File: config.mk
export PLATFORM = asap7
export DESIGN_NAME = word_assembler
export DESIGN_NICKNAME = d
export VERILOG_FILES = /design/src/rtl/word_asm_pkg.sv /design/src/rtl/word_asm_timeout.sv /design/src/rtl/word_assembler.sv
export SDC_FILE = /design/constraint.sdc
export NUM_CORES = 1
export LEC_CHECK = 0
export BUFFER_PORTS_ARGS = -buffer_cell BUFx2_ASAP7_75t_R
export CAP_MARGIN = 20
export CORE_AREA = 2 2 10.8 11
export CORNER = WC
export DETAILED_ROUTE_END_ITERATION = 10
export DIE_AREA = 0 0 12.8 13
export HOLD_SLACK_MARGIN = 12.0
export PLACE_DENSITY = 0.76
export SLEW_MARGIN = 40
export SYNTH_ARGS = -nofsm -noshare
export SYNTH_HDL_FRONTEND = slang
export SYNTH_SLANG_ARGS = --single-unit
File: constraint.sdc
# times in ps, capacitances in fF
create_clock -name clk -period 440 [get_ports clk]
set_input_delay 44 -clock clk [delete_from_list [all_inputs] [get_ports clk]]
set_output_delay 44 -clock clk [all_outputs]
set_load 5 [all_outputs]
File: src/rtl/word_asm_pkg.sv
// Shared types and width helpers for the byte-to-word assembler.
// Holds the FSM state encoding and byte_count / idle timer width functions.
package word_asm_pkg;

  typedef logic [0:0] state_t;

  localparam state_t IDLE    = 1'b0;
  localparam state_t COLLECT = 1'b1;

  // byte_count must also represent N itself
  function automatic int count_width(input int n);
    return $clog2(n) + 1;
  endfunction

  // timer counts 0 .. t-1 before expiring
  function automatic int timer_width(input int t);
    return (t < 2) ? 1 : $clog2(t);
  endfunction

endpackage

File: src/rtl/word_asm_timeout.sv
// Idle timer for a partially assembled word.
// Ports: clk, rst_n, clear (restart), run (count this cycle), expired (comb).
module word_asm_timeout
  import word_asm_pkg::*;
#(
  parameter int TIMEOUT_CYCLES = 0
) (
  input  logic clk,
  input  logic rst_n,
  input  logic clear,
  input  logic run,
  output logic expired
);

  localparam int TW = timer_width(TIMEOUT_CYCLES);
  localparam int LIMIT =
    (TIMEOUT_CYCLES > 0) ? TIMEOUT_CYCLES - 1 : 0;
  localparam logic ENABLE = (TIMEOUT_CYCLES > 0);

  logic [TW-1:0] count;

  // expires during the idle cycle that would be number TIMEOUT_CYCLES
  assign expired =
    ENABLE && run && (count == TW'(LIMIT));

  always_ff @(posedge clk or negedge rst_n) begin
    if (!rst_n) begin
      count <= '0;
    end else if (clear || expired) begin
      count <= '0;
    end else if (run) begin
      count <= count + TW'(1);
    end
  end

endmodule

File: src/rtl/word_assembler.sv
// Packs a byte stream into N_BYTES-wide words with a one-word output buffer.
// Ports: in_data/in_data_ready, flush, clr_overflow, out_* handshake, status.
module word_assembler
  import word_asm_pkg::*;
#(
  parameter int N_BYTES        = 4,
  parameter int MSB_FIRST      = 1,
  parameter int TIMEOUT_CYCLES = 0
) (
  input  logic                     clk,
  input  logic                     rst_n,
  input  logic [7:0]               in_data,
  input  logic                     in_data_ready,
  input  logic                     flush,
  input  logic                     clr_overflow,
  output logic [8*N_BYTES-1:0]     out_data,
  output logic                     out_valid,
  input  logic                     out_ready,
  output logic [$clog2(N_BYTES):0] byte_count,
  output logic                     overflow,
  output logic                     frame_err
);

  localparam int CW = count_width(N_BYTES);
  localparam int W  = 8 * N_BYTES;

  state_t        state;
  state_t        state_nx;
  logic [W-1:0]  asm_q;
  logic [W-1:0]  asm_nx;
  logic [CW-1:0] lane;
  logic          accept;
  logic          last;
  logic          load;
  logic          drop;
  logic          tmr_run;
  logic          tmr_clear;
  logic          expired;

  // flush wins over a byte in the same cycle
  assign accept = in_data_ready && !flush;
  assign last   = accept &&
                  (byte_count == CW'(N_BYTES - 1));
  // a full buffer being drained this cycle can still take the word
  assign load   = last && (!out_valid || out_ready);
  assign drop   = last && out_valid && !out_ready;

  assign tmr_run   = (state == COLLECT) &&
                     !in_data_ready && !flush;
  assign tmr_clear = accept || flush || (state == IDLE);

  assign lane = (MSB_FIRST != 0)
              ? CW'(N_BYTES - 1) - byte_count
              : byte_count;

  always_comb begin
    asm_nx = asm_q;
    for (int i = 0; i < N_BYTES; i++) begin
      if (lane == CW'(i)) begin
        asm_nx[8*i +: 8] = in_data;
      end
    end
  end

  always_comb begin
    state_nx = state;
    unique case (state)
      IDLE: begin
        if (accept) state_nx = COLLECT;
      end
      COLLECT: begin
        if (flush || expired || last) state_nx = IDLE;
      end
      default: state_nx = IDLE;
    endcase
  end

  word_asm_timeout #(
    .TIMEOUT_CYCLES(TIMEOUT_CYCLES)
  ) u_timeout (
    .clk    (clk),
    .rst_n  (rst_n),
    .clear  (tmr_clear),
    .run    (tmr_run),
    .expired(expired)
  );

  always_ff @(posedge clk or negedge rst_n) begin
    if (!rst_n) begin
      state      <= IDLE;
      byte_count <= '0;
      asm_q      <= '0;
    end else begin
      state <= state_nx;
      if (flush || expired || last) begin
        byte_count <= '0;
        asm_q      <= '0;
      end else if (accept) begin
        byte_count <= byte_count + CW'(1);
        asm_q      <= asm_nx;
      end
    end
  end

  always_ff @(posedge clk or negedge rst_n) begin
    if (!rst_n) begin
      out_data  <= '0;
      out_valid <= 1'b0;
    end else if (load) begin
      out_data  <= asm_nx;
      out_valid <= 1'b1;
    end else if (out_ready) begin
      out_valid <= 1'b0;
    end
  end

  always_ff @(posedge clk or negedge rst_n) begin
    if (!rst_n) begin
      overflow  <= 1'b0;
      frame_err <= 1'b0;
    end else begin
      frame_err <= expired;
      if (drop) begin
        overflow <= 1'b1;
      end else if (clr_overflow) begin
        overflow <= 1'b0;
      end
    end
  end

endmodule

==> results.yml <==
clock_tree:
  cts_buffers: 9
  cts.sinks: 61
  cts_root_buffer: "BUFx2"
  post-cts-setup-buffers: 0
  clock_latency_ps: 92
  cts_tree: "done"
  htree_num_levels: 3
  clk_pin_slew_ps: 43
  cts_buffer_depth: 2
pwr:
  clkPwrFrac: 0.240
  power_w: 0.000363
  vdd_drop_max_mv: 1.84
  p_per_area_mw_per_mm2: 7010
  p_sw_frac: 0.376
  power_frac_seq: 0.422
  intPower_w: 0.000226
  pwr-share-comb: 0.339
  leakage_nw: 468
  switching_power_w: 0.000136
placement:
  io_buffers: 50
  gp_congestion: 0.540
  place_ws_ps: 34.8
  dp_hpwl_um: 622
  dp.cells: 428
timing:
  rsz0062_at_grt: "no"
  worst_hold_slack_ps: 19.3
  max_slew_margin: 0.636
  worstMarginPinSlew_ps: 116
  finalCritPeriodShare: 0.948
  setup_tns_ps: 0
  layout_setup_ws_ps: 22.7
  hold_viol: 0
  slew_viol_final: 0
  final.setup_skew_ps: 7.19
  finalCriticalPeriod_ps: 417
  setup_violations: 0
  fmaxAchievable_mhz: 2400
finish:
  diodes: 0
  area_growth_pct: 24.3
  fin_cells: 469
  drive_gt1_frac: 0.304
  num-nets-final: 416
die:
  pin_count: 52
  die_h_um: 13
  initial_core_util: 0.551
  fp-row-count: 32
  core_area_um2: 75.6
  die_w_um: 12.8
  die-area_um2: 166
setup_path:
  crit_chain: "OR5x1 > BUFx2 > NOR2x1 > OA21x2"
  cp_num_buf_inv: 1
  r2r_slack_ps: 23
  regToRegEndpoint: "out_data[5]$_DFFE_PN0P_"
  startpoint_type: "register"
  critical_path_class: "register to register"
  cp_data_required_time_ps: 505
  rr_worst_depth: 4
  max_stage_delay_ps: 142
  critPathSlowestCell: "DFFASRHQNx1"
  crit_family: "simple AND/OR/NAND/NOR gates"
  cp.arrival_ps: 483
  end_kind: "register"
  cp_max_fo: 11
  regToRegStartpoint: "byte_count[1]$_DFFE_PN0P_"
yosys:
  yosysSeqAreaShare: 0.556
  ys_ff_latch: 61
  ys_types: 23
  avgSynthCellArea_um2: 0.149
  synth_cells: 280
  async_flop_share: 1.00
  ys.flop_type: "DFFASRHQNx1"
  syn_area_um2: 41.6
  ys_warn_count: 1
route:
  dr_total_vias: 2992
  m4WireLength_um: 110
  wl_m2_um: 277
  first_pass_iters: 2
  wl_um: 835
  m3_length_um: 406
  wire_per_inst_um: 1.78
  viasPerCell: 6.38
  antenna_left: 0
  drc: 0
  drt_iter0_drc: 71
worst_hold_path:
  worstHoldPathCells: 4
  hp-class: "input pin to register"
  worstHoldStart: "flush"
  hold_end: "byte_count[1]$_DFFE_PN0P_"
grt:
  grt_pass1_wl_mm: 1.35
  grt_max_degree: 27
  grt_pass1_vias: 2644
  track_usage: 0.0631
  grt_overflow: 0
flow_run:
  cap_violations: 0
status:
  status: "complete, no violations"
## synthesized netlist by cell type (3+ instances only)
cell type    number  share of area
AO32x1           24          0.067
OR3x1            10          0.021
AND5x1            8          0.022
AND3x1            7          0.015
AOI21x1          25          0.070
NOR2x1            4         0.0084
BUFx2            37          0.065
INVx1            61          0.064
NAND2x1           3         0.0063
OA21x2            8          0.020
DFFASRHQNx1      61           0.56
AND4x1           16          0.039
## worst register-to-register path: stages, from the launching register on
cell and delay, ps:
DFFASRHQNx1 142, OR5x1 88, BUFx2 56, NOR2x1 55, OA21x2 49
## cells in the final DEF, fill, tap and decap left out
cell | Yosys | routed
AND2x2 | 2 | 2
AND3x1 | 7 | 7
AND4x1 | 16 | 16
AND5x1 | 8 | 8
AO32x1 | 24 | 24
AOI21x1 | 25 | 25
BUFx10 | 0 | 2
BUFx16f | 0 | 2
BUFx2 | 37 | 91
BUFx3 | 0 | 3
BUFx4 | 0 | 1
BUFx6f | 1 | 4
BUFx8 | 0 | 2
DFFASRHQNx1 | 61 | 61
INVx1 | 61 | 60
INVx2 | 2 | 3
NAND2x1 | 3 | 3
NOR2x1 | 4 | 4
OA211x2 | 1 | 1
OA21x2 | 8 | 8
OAI22x1 | 1 | 1
OR2x2 | 2 | 2
OR3x1 | 10 | 10
OR5x1 | 1 | 1
TIEHIx1 | 1 | 61
TIELOx1 | 1 | 1
XNOR2x2 | 2 | 2
## worst max-delay path by stage
| stage | end | startpoint | cells past startpoint | slack (ps) |
|---|---|---|---|---|
| 2_1_floorplan | asm_q[24]$_DFFE_PN0P_ | byte_count[2]$_DFFE_PN0P_ | 6 | 59 |
| 3_3_place_gp | out_data[0]$_DFFE_PN0P_ | byte_count[1]$_DFFE_PN0P_ | 4 | 43 |
| 5_1_grt | byte_count[0] | byte_count[0]$_DFFE_PN0P_ | 3 | 4 |
| 6_report | out_data[5]$_DFFE_PN0P_ | byte_count[1]$_DFFE_PN0P_ | 4 | 23 |
| 3_5_place_dp | out_data[13]$_DFFE_PN0P_ | out_valid$_DFFE_PN0P_ | 7 | 35 |
| 4_1_cts | byte_count[1] | byte_count[1]$_DFFE_PN0P_ | 2 | 11 |
## layout make-up
type	count	area [um^2]
Fill cell	395	23.9
Sequential cell	61	23.1
Multi-Input combinational cell	114	12.2
Timing Repair Buffer	91	7.49
Inverter	63	2.80
Tie cell	62	2.71
Tap cell	64	1.87
Clock buffer	14	1.49
## sequential cells by signal (all words and copies together), names as in the netlist
name        flops
out_valid       1
out_data       32
asm_q          24
byte_count      3
overflow        1
## timing repair
| item | CTS | global route |
|---|---|---|
| endpoints found under the hold margin | 86 | 16 |
| resized for setup | 0 | 1 |
| setup endpoints to repair | 0 | 1 |
| hold buffers | 18 | 9 |
## cells by family (layout without fill, tap and decap cells)
kind of cell / after synthesis / count (layout) / synth area share
AOI/OAI and AO/OA: 59 / 59 / 0.163
xor gates and xnor gates: 2 / 2 / 0.00771
buffers and inverters: 103 / 168 / 0.148
DFF: 61 / 61 / 0.556
other: 2 / 62 / 0.00210
and+or+nand+nor: 53 / 53 / 0.123
## stage by stage
step / utilization / cell area (um^2)
after floorplan: - / 44.2
after global placement: 0.622 / 47.0
after detailed placement: 0.639 / 48.3
after CTS: 0.676 / 51.1
after global routing: 0.684 / 51.7
final: 0.684 / 51.7
## power by group through the flow
stage	combinational, W	clock (W)	sequential (W)
floorplan	0.0000861	0	0.000154
global placement	0.000118	0	0.000156
detailed placement	0.000121	0	0.000157
CTS	0.000124	0.0000869	0.000153
global route	0.000130	0.0000918	0.000155
finish	0.000123	0.0000869	0.000153
## layer usage
layer | vias up | share of wire | global-route usage
M5 | 0 | 0.049 | 0.0228
M1 | 1103 | - | -
M2 | 1619 | 0.33 | 0.136
M6 | 0 | 0 | 0
M3 | 227 | 0.49 | 0.125
M7 | - | 0 | 0
M4 | 43 | 0.13 | 0.0243
(Power assumes the default switching activity.)
